**config.mk**
```make
export PLATFORM = asap7
export DESIGN_NAME = loop_div_ctrl_flat
export DESIGN_NICKNAME = d
export VERILOG_FILES = /design/src/rtl/loop_div_pkg.sv /design/src/rtl/loop_div_ctrl_if.sv /design/src/rtl/loop_div_frac_acc.sv /design/src/rtl/loop_div_ctrl.sv /design/src/flat_wrapper.sv
export SDC_FILE = /design/constraint.sdc
export NUM_CORES = 1
export LEC_CHECK = 0
export ABC_AREA = 1
export BUFFER_PORTS_ARGS = -buffer_cell BUFx2_ASAP7_75t_R
export CAP_MARGIN = 5
export CORE_ASPECT_RATIO = 0.75
export CORE_MARGIN = 2
export CORE_UTILIZATION = 28
export CORNER = BC
export CTS_CLUSTER_SIZE = 12
export DETAILED_ROUTE_END_ITERATION = 8
export PLACE_DENSITY = 0.58
export SETUP_SLACK_MARGIN = 15.0
export SYNTH_ARGS = -nofsm -noshare
export SYNTH_HDL_FRONTEND = slang
export SYNTH_HIERARCHICAL = 1
export SYNTH_MINIMUM_KEEP_SIZE = 0
export SYNTH_SLANG_ARGS = --single-unit
export TNS_END_PERCENT = 1
```
**constraint.sdc**
```tcl
# times in ps, capacitances in fF
create_clock -name clk -period 590 [get_ports clk]
set_input_delay 29.5 -clock clk [delete_from_list [all_inputs] [get_ports clk]]
set_output_delay 29.5 -clock clk [all_outputs]
set_load 0.5 [all_outputs]
```
**src/rtl/loop_div_pkg.sv**
```systemverilog
`default_nettype none
// ============================================================================
// Module   : loop_div_pkg
// Purpose  : Shared constants, state encoding and ratio legality check for the
//            PLL feedback-divider ratio controller.
// Revision : 1.0 - initial release
// ============================================================================
package loop_div_pkg;

    localparam int DIV_W = 6;

    localparam logic [1:0] c_st_run    = 2'd0;
    localparam logic [1:0] c_st_pend   = 2'd1;
    localparam logic [1:0] c_st_settle = 2'd2;

    // Fractional mode needs headroom for N+1, so its ceiling is one lower.
    function automatic logic ratio_legal(
        input logic [DIV_W-1:0] n_int,
        input logic             mode,
        input int               n_min,
        input int               n_max
    );
        int v;
        v = int'(n_int);
        return (v >= n_min) && (v <= n_max - int'(mode));
    endfunction

endpackage
`default_nettype wire

```
**src/rtl/loop_div_ctrl_if.sv**
```systemverilog
`default_nettype none
// ============================================================================
// Module   : loop_div_ctrl_if
// Purpose  : Ratio-request handshake bundle (requester = master, ctrl = slave).
// Revision : 1.0 - initial release
// ============================================================================
interface loop_div_ctrl_if
    import loop_div_pkg::*;
#(
    parameter int FRAC_W = 8
);
    logic              cfg_valid;
    logic              cfg_ready;
    logic [DIV_W-1:0]  cfg_n_int;
    logic [FRAC_W-1:0] cfg_frac;
    logic              cfg_mode;

    modport master (
        output cfg_valid, cfg_n_int, cfg_frac, cfg_mode,
        input  cfg_ready
    );

    modport slave (
        input  cfg_valid, cfg_n_int, cfg_frac, cfg_mode,
        output cfg_ready
    );
endinterface
`default_nettype wire

```
**src/rtl/loop_div_frac_acc.sv**
```systemverilog
`default_nettype none
// ============================================================================
// Module   : loop_div_frac_acc
// Purpose  : First-order fractional accumulator; carry selects N+1 for a period.
// Revision : 1.0 - initial release
// ============================================================================
module loop_div_frac_acc #(
    parameter int FRAC_W = 8
) (
    input  wire logic              clk,
    input  wire logic              rstn_s,
    input  wire logic              i_clr,
    input  wire logic              i_en,
    input  wire logic [FRAC_W-1:0] i_frac,
    output logic                   o_carry
);
    logic [FRAC_W-1:0] r_acc;
    logic [FRAC_W:0]   w_sum;

    // Carry is the overflow of the step about to be taken, so it is valid in
    // the same cycle as the enable that consumes it.
    assign w_sum   = {1'b0, r_acc} + {1'b0, i_frac};
    assign o_carry = w_sum[FRAC_W];

    always_ff @(posedge clk or negedge rstn_s) begin
        if (!rstn_s) begin
            r_acc <= '0;
        end else if (i_clr) begin
            r_acc <= '0;
        end else if (i_en) begin
            r_acc <= w_sum[FRAC_W-1:0];
        end
    end
endmodule
`default_nettype wire

```
**src/rtl/loop_div_ctrl.sv**
```systemverilog
`default_nettype none
// ============================================================================
// Module   : loop_div_ctrl
// Purpose  : PLL feedback-divider ratio controller; applies ratios only at
//            divider period boundaries, with optional fractional dithering.
// Revision : 1.0 - initial release
// ============================================================================
module loop_div_ctrl
    import loop_div_pkg::*;
#(
    parameter int FRAC_W = 8,
    parameter int N_MIN  = 2,
    parameter int N_MAX  = 63,
    parameter int N_RST  = 8,
    parameter int SETTLE = 4,
    parameter int WDOG   = 255
) (
    input  wire logic             clk,
    input  wire logic             rstn_s,
    loop_div_ctrl_if.slave        cfg,
    input  wire logic             div_wrap,
    output logic [DIV_W-1:0]      div_n,
    output logic                  busy,
    output logic                  cfg_err,
    output logic                  wdog_to
);
    localparam int c_wdog_w = $clog2(WDOG + 1);
    localparam int c_set_w  = $clog2(SETTLE + 1);

    logic [1:0]          r_state;
    logic                r_cfg_ready;
    logic                r_busy;
    logic [DIV_W-1:0]    r_div_n;
    logic [DIV_W-1:0]    r_n_int;
    logic [FRAC_W-1:0]   r_frac;
    logic                r_mode;
    logic                r_cfg_err;
    logic                r_wdog_to;
    logic [c_wdog_w-1:0] r_wdog_cnt;
    logic [c_set_w-1:0]  r_settle_cnt;

    logic       w_hs;
    logic       w_legal;
    logic       w_wdog_lim;
    logic       w_pend_fire;
    logic       w_settle_done;
    logic       w_acc_en;
    logic       w_carry;
    logic [1:0] w_state_nxt;

    always_comb begin
        w_hs          = cfg.cfg_valid && r_cfg_ready;
        w_legal       = ratio_legal(cfg.cfg_n_int, cfg.cfg_mode, N_MIN, N_MAX);
        w_wdog_lim    = (r_wdog_cnt == c_wdog_w'(WDOG));
        w_pend_fire   = (r_state == c_st_pend) && (div_wrap || w_wdog_lim);
        w_settle_done = (r_state == c_st_settle) && div_wrap &&
                        (r_settle_cnt == c_set_w'(SETTLE - 1));
        w_acc_en      = (r_state == c_st_run) && r_mode && div_wrap;
        w_state_nxt   = r_state;
        case (r_state)
            c_st_run:    if (w_hs && w_legal) w_state_nxt = c_st_pend;
            c_st_pend:   if (w_pend_fire)     w_state_nxt = c_st_settle;
            c_st_settle: if (w_settle_done)   w_state_nxt = c_st_run;
            default:                          w_state_nxt = c_st_run;
        endcase
    end

    loop_div_frac_acc #(
        .FRAC_W (FRAC_W)
    ) u_frac_acc (
        .clk     (clk),
        .rstn_s  (rstn_s),
        .i_clr   (w_pend_fire),
        .i_en    (w_acc_en),
        .i_frac  (r_frac),
        .o_carry (w_carry)
    );

    always_ff @(posedge clk or negedge rstn_s) begin
        if (!rstn_s) begin
            r_state      <= c_st_run;
            r_cfg_ready  <= 1'b1;
            r_busy       <= 1'b0;
            r_div_n      <= DIV_W'(N_RST);
            r_n_int      <= DIV_W'(N_RST);
            r_frac       <= '0;
            r_mode       <= 1'b0;
            r_cfg_err    <= 1'b0;
            r_wdog_to    <= 1'b0;
            r_wdog_cnt   <= '0;
            r_settle_cnt <= '0;
        end else begin
            // Handshake flags are registered from the next state so no
            // output depends combinationally on an input.
            r_state     <= w_state_nxt;
            r_cfg_ready <= (w_state_nxt == c_st_run);
            r_busy      <= (w_state_nxt != c_st_run);
            case (r_state)
                c_st_run: begin
                    if (w_acc_en) begin
                        r_div_n <= r_n_int + DIV_W'(w_carry);
                    end
                    if (w_hs) begin
                        if (w_legal) begin
                            r_n_int    <= cfg.cfg_n_int;
                            r_frac     <= cfg.cfg_frac;
                            r_mode     <= cfg.cfg_mode;
                            r_cfg_err  <= 1'b0;
                            r_wdog_to  <= 1'b0;
                            r_wdog_cnt <= '0;
                        end else begin
                            r_cfg_err  <= 1'b1;
                        end
                    end
                end
                c_st_pend: begin
                    if (w_pend_fire) begin
                        r_div_n      <= r_n_int;
                        r_settle_cnt <= '0;
                        // A real wrap at the limit wins over the watchdog.
                        if (!div_wrap) begin
                            r_wdog_to <= 1'b1;
                        end
                    end else begin
                        r_wdog_cnt <= r_wdog_cnt + c_wdog_w'(1);
                    end
                end
                c_st_settle: begin
                    if (div_wrap && !w_settle_done) begin
                        r_settle_cnt <= r_settle_cnt + c_set_w'(1);
                    end
                end
                default: begin
                end
            endcase
        end
    end

    assign cfg.cfg_ready = r_cfg_ready;
    assign div_n         = r_div_n;
    assign busy          = r_busy;
    assign cfg_err       = r_cfg_err;
    assign wdog_to       = r_wdog_to;
endmodule
`default_nettype wire

```
**src/flat_wrapper.sv**
```systemverilog
// flat-port wrapper written by rule: the top's interface ports become plain ports
module loop_div_ctrl_flat import loop_div_pkg::*;
#(
    parameter int FRAC_W = 8,
    parameter int N_MIN  = 2,
    parameter int N_MAX  = 63,
    parameter int N_RST  = 8,
    parameter int SETTLE = 4,
    parameter int WDOG   = 255
)
  (clk, rstn_s, div_wrap, div_n, busy, cfg_err, wdog_to, cfg_cfg_valid, cfg_cfg_n_int, cfg_cfg_frac, cfg_cfg_mode, cfg_cfg_ready);
  loop_div_ctrl_if #(.FRAC_W(FRAC_W)) cfg_i ();
  input  wire logic clk;
  input  wire logic rstn_s;
  input  wire logic div_wrap;
  output logic [DIV_W-1:0] div_n;
  output logic busy;
  output logic cfg_err;
  output logic wdog_to;
  input wire logic [$bits(cfg_i.cfg_valid)-1:0] cfg_cfg_valid;
  input wire logic [$bits(cfg_i.cfg_n_int)-1:0] cfg_cfg_n_int;
  input wire logic [$bits(cfg_i.cfg_frac)-1:0] cfg_cfg_frac;
  input wire logic [$bits(cfg_i.cfg_mode)-1:0] cfg_cfg_mode;
  output wire logic [$bits(cfg_i.cfg_ready)-1:0] cfg_cfg_ready;
  assign cfg_i.cfg_valid = cfg_cfg_valid;
  assign cfg_i.cfg_n_int = cfg_cfg_n_int;
  assign cfg_i.cfg_frac = cfg_cfg_frac;
  assign cfg_i.cfg_mode = cfg_cfg_mode;
  assign cfg_cfg_ready = cfg_i.cfg_ready;
  loop_div_ctrl #(.FRAC_W(FRAC_W), .N_MIN(N_MIN), .N_MAX(N_MAX), .N_RST(N_RST), .SETTLE(SETTLE), .WDOG(WDOG)) u_core (.clk(clk), .rstn_s(rstn_s), .cfg(cfg_i), .div_wrap(div_wrap), .div_n(div_n), .busy(busy), .cfg_err(cfg_err), .wdog_to(wdog_to));
endmodule
```
# Yosys cells after proc, flatten, opt, wreduce, memory -nomap -nowiden

Cells that the tools add are included.

Bits in registers: 46
Input port bits: 19
Output and inout bits: 10
Word-level logic and storage cells: 75

Add/sub/neg operators: 5
Magnitude comparators: 2
Eq/ne operators: 11
Mux-type cells: 22
Reduce and logical (&&, ||, !) cells: 23

Operator list:

| operator                                                                 | number |
|---|---|
| 8-bit two-way mux                                                        | 5 |
| 7-bit by 32-bit <= comparator with 1-bit output                          | 1 |
| 8-bit one-hot mux with 2 select lines                                    | 1 |
| 6-bit two-way mux                                                        | 2 |
| 6-bit one-hot mux with 2 select lines                                    | 1 |
| 2-bit inequality test (second input constant)                            | 5 |
| 8-bit by 8-bit adder with 9-bit output                                   | 1 |
| 1-bit logical AND                                                        | 9 |
| 3-bit AND reduction                                                      | 3 |
| 8-bit by 1-bit adder with 8-bit output (second input constant)           | 1 |
| 8-bit == test (second input constant)                                    | 1 |
| 2-bit nonzero test                                                       | 4 |
| 6-bit by 1-bit subtractor with 7-bit output (first input constant)       | 1 |
| 6-bit by 1-bit adder with 6-bit output                                   | 1 |
| 6-bit by 2-bit >= comparator with 1-bit output (second input constant)   | 1 |
| 2-bit two-way mux                                                        | 3 |
| 3-bit two-way mux                                                        | 2 |
| 2-bit one-hot mux with 3 select lines                                    | 1 |
| 3-bit one-hot mux with 2 select lines                                    | 1 |
| 1-bit two-way mux                                                        | 5 |
| 5-bit AND reduction                                                      | 1 |
| 2-bit logical NOT                                                        | 2 |
| 2-bit by 1-bit inequality test with 1-bit output (second input constant) | 2 |
| 4-bit AND reduction                                                      | 1 |
| other kinds (8)                                                          | 8 |

# Depth between registers and ports, before layout

Gate-level depths: netlist of the first run.

Word-level depth: 7
Mapped depth: 14
Mapped depth without buffers: 14

# Modules after synthesis

The synthesis of the first run kept the hierarchy.

By module, submodules not included:

| module            | instances | cells an instance | area an instance (um^2) | sequential area each (um^2) |
|---|---|---|---|---|
| loop_div_ctrl     | 1         | 237               | 32.528                  | 14.405 |
| loop_div_frac_acc | 1         | 99                | 11.926                  | 3.033 |

# Worst setup path after synthesis of the first run

No wires, ideal clock.

Path type: register -> register
From: reg u_core.r_frac[0]
To: reg u_core.r_div_n[5], in the netlist u_core/div_n[5]
Setup time: 15.4 ps
Data arrival time: 227.6 ps
Required time: 574.6 ps
Slack: 347.0 ps
Stages on the path, launching flop included: 15
Buffers on the path: 0
Clock period less this slack: 243.0 ps
Path through: DFFASRHQNx1 > INVx1 > NAND2x2 > FAx1 > INVx1 > NOR3x1 > OAI21x1 > OAI21x1 > AND2x2 > INVx1 > NOR2x1 > NAND3x1 > XOR2x2 > AOI21x1 > OAI21x1

Cells in the longest elaborated chain, start to end: 4

RTL lines:

| what                                   | line                    | RTL |
|---|---|---|
| start, declared                        | loop_div_ctrl.sv:35     | `logic [FRAC_W-1:0] r_frac;` |
| start signal, assigned                 | loop_div_ctrl.sv:106    | `r_frac <= cfg.cfg_frac;` |
| 8-bit by 8-bit adder with 9-bit output | loop_div_frac_acc.sv:22 | `assign w_sum = {1'b0, r_acc} + {1'b0, i_frac};` |
| net u_core.w_carry                     | loop_div_ctrl.sv:48     | `logic w_carry;` |
| 6-bit by 1-bit adder with 6-bit output | loop_div_ctrl.sv:101    | `r_div_n <= r_n_int + DIV_W'(w_carry);` |
| 6-bit two-way mux                      | loop_div_ctrl.sv:100    | `if (w_acc_en) begin` |
| 6-bit one-hot mux with 2 select lines  | loop_div_ctrl.sv:98     | `case (r_state)` |
| end signal, assigned                   | loop_div_ctrl.sv:84     | `r_div_n <= DIV_W'(N_RST);` |
| end signal, assigned                   | loop_div_ctrl.sv:101    |  |
| end signal, assigned                   | loop_div_ctrl.sv:118    | `r_div_n <= r_n_int;` |
| end, declared                          | loop_div_ctrl.sv:33     | `logic [DIV_W-1:0] r_div_n;` |

The timed path passes the listed nets, and every way through them passes these cells. The select of a mux whose other input is x is not followed.
A chain may end at the register's enable or synchronous reset.

# Worst setup path in the final report of the first run

From: reg u_core.r_state[0]
To: reg u_core.r_cfg_ready, in the netlist u_core/cfg.cfg_ready

Cells in the longest elaborated chain, start to end: 6
Elaborated cells between the ends (all ways): 11
Those cells by class: 2 x eq/ne; 4 x mux; 5 x reduce/logical

RTL lines:

| what                                    | line                                     | RTL |
|---|---|---|
| start, declared                         | loop_div_ctrl.sv:30                      | `logic [1:0] r_state;` |
| start signal, assigned                  | loop_div_ctrl.sv:81                      | `r_state <= c_st_run;` |
| start signal, assigned                  | loop_div_ctrl.sv:95                      | `r_state <= w_state_nxt;` |
| 2-bit == test                           | loop_div_ctrl.sv:56, loop_div_ctrl.sv:60 |  |
| 1-bit logical AND (2 in series)         | loop_div_ctrl.sv:56                      | `w_settle_done = (r_state == c_st_settle) && div_wrap &&` |
| 2-bit two-way mux                       | loop_div_ctrl.sv:63                      | `c_st_settle: if (w_settle_done) w_state_nxt = c_st_run;` |
| 2-bit one-hot mux with 3 select lines * | loop_div_ctrl.sv:60                      | `case (r_state)` |
| net u_core.w_state_nxt[0]               | loop_div_ctrl.sv:49                      | `logic [1:0] w_state_nxt;` |
| 2-bit logical NOT *                     | loop_div_ctrl.sv:96                      | `r_cfg_ready <= (w_state_nxt == c_st_run);` |
| end signal, assigned                    | loop_div_ctrl.sv:96                      |  |
| end, declared                           | loop_div_ctrl.sv:31                      | `logic r_cfg_ready;` |

Mark *: on every way through the listed nets, which the timed path passes. The rest lies on a longest branch.

==> results of run 1 <==
[flip-flops by register name, indices dropped and copies added (netlist names), 2 cells and up]
signal / count
u_core/r_n_int: 6
u_core/r_frac: 8
u_core/r_settle_cnt: 3
u_core/r_state: 2
u_core/u_frac_acc/r_acc: 8
u_core/r_wdog_cnt: 8
u_core/div_n: 6
[kinds of logic after synthesis]
group                    synth area share, %
AND/OR/NAND/NOR                         28.6
AO/OA/AOI/OAI                           18.6
buffers and inverters                   7.87
flip-flops                              39.2
XOR/XNOR                                5.05
other                                  0.197
adder cells (fa/ha/maj)                0.459
[worst reg2reg max path, stage by stage, from the launching register on]
cell and delay (ps):
DFFASRHQNx1 62, NAND2x1 25, NOR2x1 20, NAND2x1 15, NOR2x1 44, BUFx3 50, NOR2x2 36, INVx8 11
NOR2x2 14
[cells in the mapped netlist (4+ instances only)]
| cell type | instances |
|---|---|
| OAI21x1 | 32 |
| AOI21x1 | 14 |
| AND3x1 | 7 |
| OR2x2 | 5 |
| XOR2x2 | 11 |
| DFFASRHQNx1 | 46 |
| AO21x1 | 18 |
| NAND2x1 | 33 |
| BUFx2 | 4 |
| INVx1 | 56 |
| NAND3x1 | 4 |
| NOR3x1 | 7 |
| AND2x2 | 4 |
| NOR2x1 | 55 |
| OA21x2 | 7 |
| NOR2x2 | 8 |
| NAND2x2 | 4 |
| INVx2 | 5 |
[per-layer routing]
layer | GRT usage [%] | share of wire [%]
M2 | 9.16 | 47
M4 | 1.53 | 7.2
M5 | 0.938 | 2.7
M3 | 5.94 | 43
M7 | 0 | 0
M6 | 0 | 0
[cell type report]
type	instances	area, sq um
Sequential cell	46	17.4
Timing Repair Buffer	43	3.15
Clock inverter	1	0.0729
Tap cell	78	2.27
Multi-Input combinational cell	219	23.4
Fill cell	790	100
Tie cell	46	2.01
Clock buffer	7	0.977
Inverter	63	2.97
[path summary, 6_finish.rpt]
path                                                   to                         from  slack [ps]
hold reg to reg               u_core/div_n[1]$_DFFE_PN0P_  u_core/div_n[1]$_DFFE_PN0P_          39
max in group asynchronous  u_core/cfg.cfg_ready$_DFF_PN1_                       rstn_s         512
min in group asynchronous     u_core/div_n[4]$_DFFE_PN0P_                       rstn_s          12
hold / removal              u_core/r_n_int[2]$_DFFE_PN0P_             cfg_cfg_n_int[2]           3
setup / recovery           u_core/cfg.cfg_ready$_DFF_PN1_  u_core/r_state[0]$_DFF_PN0_         300
setup reg to reg           u_core/cfg.cfg_ready$_DFF_PN1_  u_core/r_state[0]$_DFF_PN0_         300
[power by group]
group	total (mW)	switching (mW)	internal (mW)
clock	0.0836	0.0395	0.0441
sequential	0.239	0.0514	0.188
combinational	0.439	0.251	0.188
[stage by stage]
step	hold WS, ps	instance area, sq um	utilization (%)
3_3_place_gp	39.2	50.3	33.0
4_1_cts	1.01	52.3	34.3
6_report	2.75	52.3	34.3
2_1_floorplan	3.71	46.4	-
5_1_grt	1.55	52.3	34.3
3_5_place_dp	39.6	50.3	33.0
[placed cells by master (no fill, tap or decap), types with 8 or more instances in the layout]
cell type    netlist  layout
AO21x1            18      18
AOI21x1           14      14
BUFx2              4      42
DFFASRHQNx1       46      46
INVx1             56      56
NAND2x1           33      33
NOR2x1            55      55
NOR2x2             8       8
OAI21x1           32      32
TIEHIx1            2      46
XOR2x2            11      11
==> results.json, run 1 <==
{
  "grt_pass1_vias": 2624,
  "vdd_ir_drop_max_uv": 2900,
  "synthFlopType": "DFFASRHQNx1",
  "syn-cell-area_sq_um": 44.5,
  "cts_tree": "done",
  "fmax_mhz": 3450,
  "avgSynthCellArea_sq_um": 0.132,
  "path_cells": "NAND2x1 -> NOR2x1 -> NAND2x1 -> NOR2x1 -> BUFx3 -> NOR2x2 -> INVx8 -> NOR2x2",
  "setup_ws_ps": 300,
  "hold_buffers": 14,
  "io_pins": 29,
  "critPathRequiredTime_ps": 620,
  "numClockSinks": 46,
  "via_count": 2845,
  "synthToLayoutAreaGrowth_pct": 17.7,
  "clockRootBuffer": "BUFx4",
  "timing.critical_path.to_type": "flip-flop",
  "dieArea_sq_um": 277,
  "nets": 444,
  "die_x_um": 18.5,
  "path_class": "reg -> reg",
  "period_share_pct": 49.2,
  "m3WireLength_um": 332,
  "path_depth": 8,
  "critPathSlowestCell": "DFFASRHQNx1",
  "ys_warn_count": 34,
  "post_cts_resized": 0,
  "hold_path_class": "in -> reg",
  "tightest_slew_ps": 163,
  "route.m4.wl_um": 56,
  "p_leak_nw": 24.9,
  "yosysTopAreaCell": "DFFASRHQNx1",
  "dp_slack_ps": 304,
  "start_util_pct": 29.2,
  "cp_data_arrival_time_ps": 320,
  "track_usage_pct": 3.56,
  "async_flop_share_pct": 100,
  "wl_per_cell_um": 1.55,
  "setup_tns_ps": 0,
  "drive_gt1_share_pct": 23.8,
  "grt_max_degree": 47,
  "synth_cell_types": 29,
  "period_needed_ps": 290,
  "row_count": 39,
  "portBuffers": 28,
  "wl_m2_um": 370,
  "ant_nets": 0,
  "drtIter0Drc": 56,
  "clk_path_buf_depth": 2,
  "viasPerCell": 5.66,
  "reg2reg_depth": 8,
  "cts_setup_buffers": 0,
  "dr.pass1.iters": 2,
  "place_inst": 481,
  "chipHeight_um": 14.9,
  "status": "finished clean",
  "max_slew_margin_pct": 49.2,
  "worstSetupStartpointType": "flip-flop",
  "netlist_top_cells_area": "DFFASRHQNx1 (39%), NOR2x1 (11%), OAI21x1 (8.4%), NAND2x1 (6.5%), INVx1 (5.5%)",
  "overflow": 0,
  "cpPeakStageDelay_ps": 62,
  "drv_slew": 0,
  "final_hold_viol_count": 0,
  "totalWireLength_um": 779,
  "yosysSeqAreaShare_pct": 39.2,
  "finClkSkew_ps": 2.71,
  "cp_max_fo": 23,
  "power.total_mw": 0.762,
  "fin_cells": 503,
  "diodes": 0,
  "dpl.hpwl_um": 624,
  "cap_violations": 0,
  "finalWeightedCongestion": 0.533,
  "ys_ff_latch": 46,
  "path_buf_inv": 2,
  "power_density_nw_per_um2": 14600,
  "grt_first_pass_wirelength_um": 1280,
  "cts_inserted_buffers": 5,
  "cp_top_family": "simple AND/OR/NAND/NOR gates",
  "yosys.area.top_type_share_pct": 39.2,
  "clk_latency_ps": 44,
  "cts.htree.levels": 2,
  "clkSlewWorstSetupHoldPaths_ps": 20,
  "synthCells": 336,
  "coreArea_sq_um": 152,
  "rsz0062_at_grt": "no",
  "setup_viol": 0,
  "min_path_cells": 2,
  "drc_errors": 0
}
Note: power is estimated with default switching activity, not from simulation.
==> run 2: changes to the inputs <==
Clock period 590 ps to 270 ps, I/O delays scaled along.
==> run 2 against run 1 <==
Sequential power grew 120%; power grew 120%; critical path depth grew 1; critical endpoint is now u_core/u_frac_acc/r_acc[0]$_DFFE_PN0P_; non-clock buffer count grew 31; sequential share of layout area shrank 1.5 points.
==> results.json, run 2 (synthesized netlist as in run 1, its figures left out) <==
{
  "status": "finished clean",
  "path_class": "reg -> reg",
  "via_count": 3087,
  "cp_data_arrival_time_ps": 287,
  "track_usage_pct": 3.76,
  "rsz0062_at_grt": "yes",
  "p_sw_mw": 0.777,
  "drtIter0Drc": 61,
  "cts.htree.levels": 2,
  "drive_gt1_share_pct": 29.4,
  "portBuffers": 28,
  "start_util_pct": 29.2,
  "path_cells": "NOR2x2 -> NAND2x2 -> OAI21x1 -> NAND2x1 -> INVx2 -> NOR2x1 -> INVx1 -> AO21x1 -> OA211x2",
  "drc_errors": 0,
  "pwr-share-seq_pct": 30.8,
  "row_count": 39,
  "numClockSinks": 46,
  "fillers": 752,
  "clk_latency_ps": 46,
  "dpl.hpwl_um": 646,
  "dr.pass1.iters": 3,
  "power.internal_mw": 0.923,
  "busiest_layer": "M2",
  "tightest_slew_ps": 94.5,
  "m3_usage_pct": 6.51,
  "synthToLayoutAreaGrowth_pct": 23.4,
  "period_needed_ps": 247,
  "totalWireLength_um": 851,
  "hold_path_class": "in -> reg",
  "overflow": 0,
  "dieArea_sq_um": 277,
  "drv_slew": 0,
  "path_buf_inv": 2,
  "p_sw_share_pct": 45.7,
  "wl_m2_um": 419,
  "cp_max_fo": 7,
  "setup_ws_ps": 23.0,
  "layout_common_cells": "BUFx2 (65), NOR2x1 (55), INVx1 (54), DFFASRHQNx1 (46), TIEHIx1 (46)",
  "wl_per_cell_um": 1.59,
  "io_pins": 29,
  "p_comb_share_pct": 58.8,
  "fmax_mhz": 4050,
  "chipHeight_um": 14.9,
  "timing.critical_path.to_type": "flip-flop",
  "worstSetupStartpointType": "flip-flop",
  "ant_nets": 0,
  "finalWeightedCongestion": 0.537,
  "cp_top_family": "simple AND/OR/NAND/NOR gates",
  "m3WireLength_um": 367,
  "critPathSlowestCell": "DFFASRHQNx1",
  "viasPerCell": 5.78,
  "cap_violations": 0,
  "finClkSkew_ps": 4.17,
  "clkSlewWorstSetupHoldPaths_ps": 23,
  "critPathRequiredTime_ps": 310,
  "grt_pass1_vias": 2871,
  "route.m4.wl_um": 44,
  "grt_max_degree": 23,
  "setup_viol": 0,
  "p_leak_nw": 26.6,
  "power_frac_clock_pct": 10.4,
  "clockRootBuffer": "BUFx4",
  "use_m2_pct": 9.66,
  "period_share_pct": 91.5,
  "cpPeakStageDelay_ps": 60,
  "cts_tree": "done",
  "power_density_nw_per_um2": 31000,
  "final_common_cell": "BUFx2",
  "final_hold_viol_count": 0,
  "die_x_um": 18.5,
  "final_core_util_pct": 36.0,
  "grt_first_pass_wirelength_um": 1370,
  "cts_inserted_buffers": 5,
  "nets": 475,
  "diodes": 0,
  "largestRegisters": "u_core/r_frac x8, u_core/r_wdog_cnt x8, u_core/u_frac_acc/r_acc x8",
  "use_m4_pct": 1.39,
  "setup_tns_ps": 0,
  "coreArea_sq_um": 152,
  "vdd_ir_drop_max_uv": 5620,
  "clk_path_buf_depth": 2,
  "max_slew_margin_pct": 70.5,
  "dp_slack_ps": 17.6
}
==> run 2: cell count changes in the layout (fill, tap and decap cells not counted), sizes merged <==
cell and delta:
BUF +30, CKINVDC +1
==> run 2: tightest hold or removal path, cell delays in order <==
cell    delay (ps)
BUFx2           10
BUFx2           12
BUFx2           12
AO21x1          14
==> run 2: final cells by class <==
type	count	area, sq um	area share (%)
inverter	63	3.00	5.48
tie	46	2.01	3.67
sequential	46	17.4	31.8
clock inverter	2	0.423	0.771
clock buffer	6	0.744	1.36
tap	78	2.27	4.15
timing repair buffer	74	5.53	10.1
multi-input combinational	219	23.4	42.7
==> run 2: metal layers <==
metal  up-vias  share of wire, %
M1        1227                 -
M2        1746                49
M3          97                43
M4          17               5.2
M5           0               2.4
M6           0                 0
M7           -                 0
==> run 2: final timing paths <==
path                                                  start                                endpoint  slack, ps  cells after the start
setup / recovery           u_core/r_wdog_cnt[0]$_DFFE_PN0P_  u_core/u_frac_acc/r_acc[0]$_DFFE_PN0P_         23                      9
hold / removal                              cfg_cfg_frac[3]            u_core/r_frac[3]$_DFFE_PN0P_          3                      4
setup reg to reg           u_core/r_wdog_cnt[0]$_DFFE_PN0P_  u_core/u_frac_acc/r_acc[0]$_DFFE_PN0P_         23                      9
hold reg to reg                 u_core/div_n[1]$_DFFE_PN0P_             u_core/div_n[1]$_DFFE_PN0P_         40                      1
max in group asynchronous                            rstn_s        u_core/r_wdog_cnt[3]$_DFFE_PN0P_        222                      5
min in group asynchronous                            rstn_s             u_core/div_n[3]$_DFFE_PN1P_         10                      5
==> run 2: metrics by stage <==
stage | area, sq um | power, mW | hold WS (ps) | instances
floorplan | 46.4 | 1.38 | -12.3 | 380
global placement | 50.6 | 1.49 | 28.1 | 485
detailed placement | 50.6 | 1.51 | 28.6 | 485
CTS | 54.4 | 1.69 | 0.449 | 529
global route | 54.9 | 1.77 | 1.39 | 534
finish | 54.9 | 1.70 | 2.88 | 534
==> run 2: power groups by stage <==
stage                     clock (mW)  sequential [mW]  combinational (mW)
after floorplan                    0            0.513               0.870
after global placement             0            0.531               0.963
after detailed placement           0            0.532               0.973
after CTS                      0.179            0.525               0.988
after global routing           0.188            0.532                1.05
final                          0.176            0.523                1.00
==> run 2: what timing repair did <==
item,CTS,global route
endpoints found under the hold margin,41,1
endpoints found under the setup margin,0,6
setup buffers,0,4
resized for setup,0,2
hold buffers,36,1
==> run 3: changes to the inputs <==
Settings changed: CORE_MARGIN 2 to 1, SKIP_CTS_REPAIR_TIMING set to 1.
==> run 3 against run 2 <==
Count of clock-buffer cells in the layout decreased by 1; clock power decreased by 16%; critical endpoint is now u_core/div_n[5]$_DFFE_PN0P_; first-iteration DRC count increased by 20%; clock skew decreased by 0.70 ps; combinational power about the same; via count decreased by 3.5%; largest power group unchanged; sequential cell count unchanged; die area decreased by 23%; critical path depth increased by 3; sequential share of layout area increased by 0.39 points; non-clock buffer count decreased by 4.
==> results.json, run 3 (synthesized netlist as in run 1, its figures left out) <==
{
  "clk_latency_ps": 45,
  "clockRootBuffer": "BUFx4",
  "synthToLayoutAreaGrowth_pct": 21.9,
  "chipHeight_um": 12.9,
  "dr.pass1.iters": 2,
  "max_slew_margin_pct": 68.0,
  "final_hold_viol_count": 0,
  "period_share_pct": 90.1,
  "drive_gt1_share_pct": 28.5,
  "hold_path_class": "in -> reg",
  "timing.critical_path.to_type": "flip-flop",
  "layout_common_cells": "BUFx2 (62), INVx1 (55), NOR2x1 (55), DFFASRHQNx1 (46), TIEHIx1 (46)",
  "cts.htree.levels": 2,
  "path_cells": "INVx1 -> XOR2x2 -> NOR3x1 -> OAI21x1 -> OAI21x1 -> AND2x2 -> INVx1 -> NOR2x1 -> NAND3x1 -> XOR2x2 -> AOI21x1 -> OAI21x1",
  "cpMostUsedCell": "OAI21x1",
  "viasPerCell": 5.60,
  "overflow": 0,
  "portBuffers": 28,
  "diodes": 0,
  "drtIter0Drc": 73,
  "grt_max_degree": 28,
  "fmax_mhz": 4110,
  "via_count": 2979,
  "drv_slew": 0,
  "power_density_nw_per_um2": 30600,
  "tightest_slew_ps": 102,
  "rsz0062_at_grt": "yes",
  "dpl.hpwl_um": 604,
  "clkSlewWorstSetupHoldPaths_ps": 22,
  "clk_path_buf_depth": 2,
  "totalWireLength_um": 795,
  "grt_pass1_vias": 2662,
  "worstSetupStartpointType": "flip-flop",
  "fillers": 794,
  "status": "finished clean",
  "final_common_cell": "BUFx2",
  "cpPeakStageDelay_ps": 47,
  "coreArea_sq_um": 156,
  "setup_tns_ps": 0,
  "grt_first_pass_wirelength_um": 1270,
  "start_util_pct": 28.4,
  "finalWeightedCongestion": 0.547,
  "row_count": 40,
  "critPathSlowestCell": "DFFASRHQNx1",
  "vdd_ir_drop_max_uv": 6030,
  "setup_viol": 0,
  "die_x_um": 16.5,
  "dieArea_sq_um": 214,
  "p_leak_nw": 26.1,
  "ant_nets": 0,
  "whs_ps": 0.885,
  "cts_tree": "done",
  "nets": 471,
  "wl_per_cell_um": 1.49,
  "cp_max_fo": 3,
  "numClockSinks": 46,
  "critPathRequiredTime_ps": 301,
  "cap_violations": 0,
  "period_needed_ps": 243,
  "final_core_util_pct": 34.7,
  "track_usage_pct": 4.56,
  "cts_inserted_buffers": 5,
  "largestRegisters": "u_core/r_frac x8, u_core/r_wdog_cnt x8, u_core/u_frac_acc/r_acc x8",
  "path_class": "reg -> reg",
  "cp_data_arrival_time_ps": 275,
  "finClkSkew_ps": 3.47,
  "io_pins": 29,
  "drc_errors": 0
}
[run 3: changes by cell type in the layout (fill, tap and decap cells not counted)]
cell and change:
INVx1 +1, BUFx2 -3, INVx2 -1, INVx3 +2, CKINVDCx5p33 -1, BUFx3 -1, BUFx12 -1
[run 3: final cells by class]
type,instances,area [sq um],area share (%)
flip-flops and latches,46,17.4,32.2
tie cells,46,2.01,3.71
clock buffers,5,0.510,0.942
well taps,80,2.33,4.31
inverters,63,2.99,5.52
multi-input cells,219,23.4,43.2
clock inverters,3,0.248,0.457
repair buffers,70,5.22,9.63
[run 3: critical path, delay by kind of cell (launching register included)]
| kind | cells | cell delay (ps) |
|---|---|---|
| AOI/OAI and AO/OA | 4 | 40 |
| xor gates and xnor gates | 2 | 62 |
| buffers and inverters | 2 | 26 |
| DFF | 1 | 47 |
| and+or+nand+nor | 4 | 53 |
[run 3: path summary, 6_finish.rpt]
path / start / endpoint / slack (ps) / cells after the start
hold / removal: div_wrap / u_core/r_state[1]$_DFF_PN0_ / 0.9 / 4
hold reg to reg: u_core/div_n[1]$_DFFE_PN0P_ / u_core/div_n[1]$_DFFE_PN0P_ / 40 / 1
max in group asynchronous: rstn_s / u_core/r_frac[1]$_DFFE_PN0P_ / 216 / 4
setup / recovery: u_core/r_frac[3]$_DFFE_PN0P_ / u_core/div_n[5]$_DFFE_PN0P_ / 27 / 12
setup reg to reg: u_core/r_frac[3]$_DFFE_PN0P_ / u_core/div_n[5]$_DFFE_PN0P_ / 27 / 12
min in group asynchronous: rstn_s / u_core/r_state[1]$_DFF_PN0_ / 1 / 3
[run 3: through the flow]
step                area [sq um]  total power, mW  setup slack (ps)  instances
floorplan                   46.4             1.38              27.0        380
CTS                         51.3             1.64              12.3        494
global placement            50.6             1.49              19.2        486
detailed placement          50.6             1.50              14.3        486
finish                      54.2             1.66              26.7        532
global route                54.2             1.73              14.8        532
[run 3: report_power, final]
| group | switching (mW) | leakage [nW] | internal, mW |
|---|---|---|---|
| Combinational | 0.556 | 20.4 | 0.434 |
| Clock | 0.0960 | 0.560 | 0.0519 |
| Sequential | 0.113 | 5.19 | 0.409 |
[run 3: routing by layer]
layer	wire [um]	vias to the layer above	global-route usage (%)
M7	0	-	0
M6	0	0	0
M5	15	0	1.11
M4	39	21	1.57
M3	351	87	8.10
M2	388	1652	11.6
M1	-	1219	-
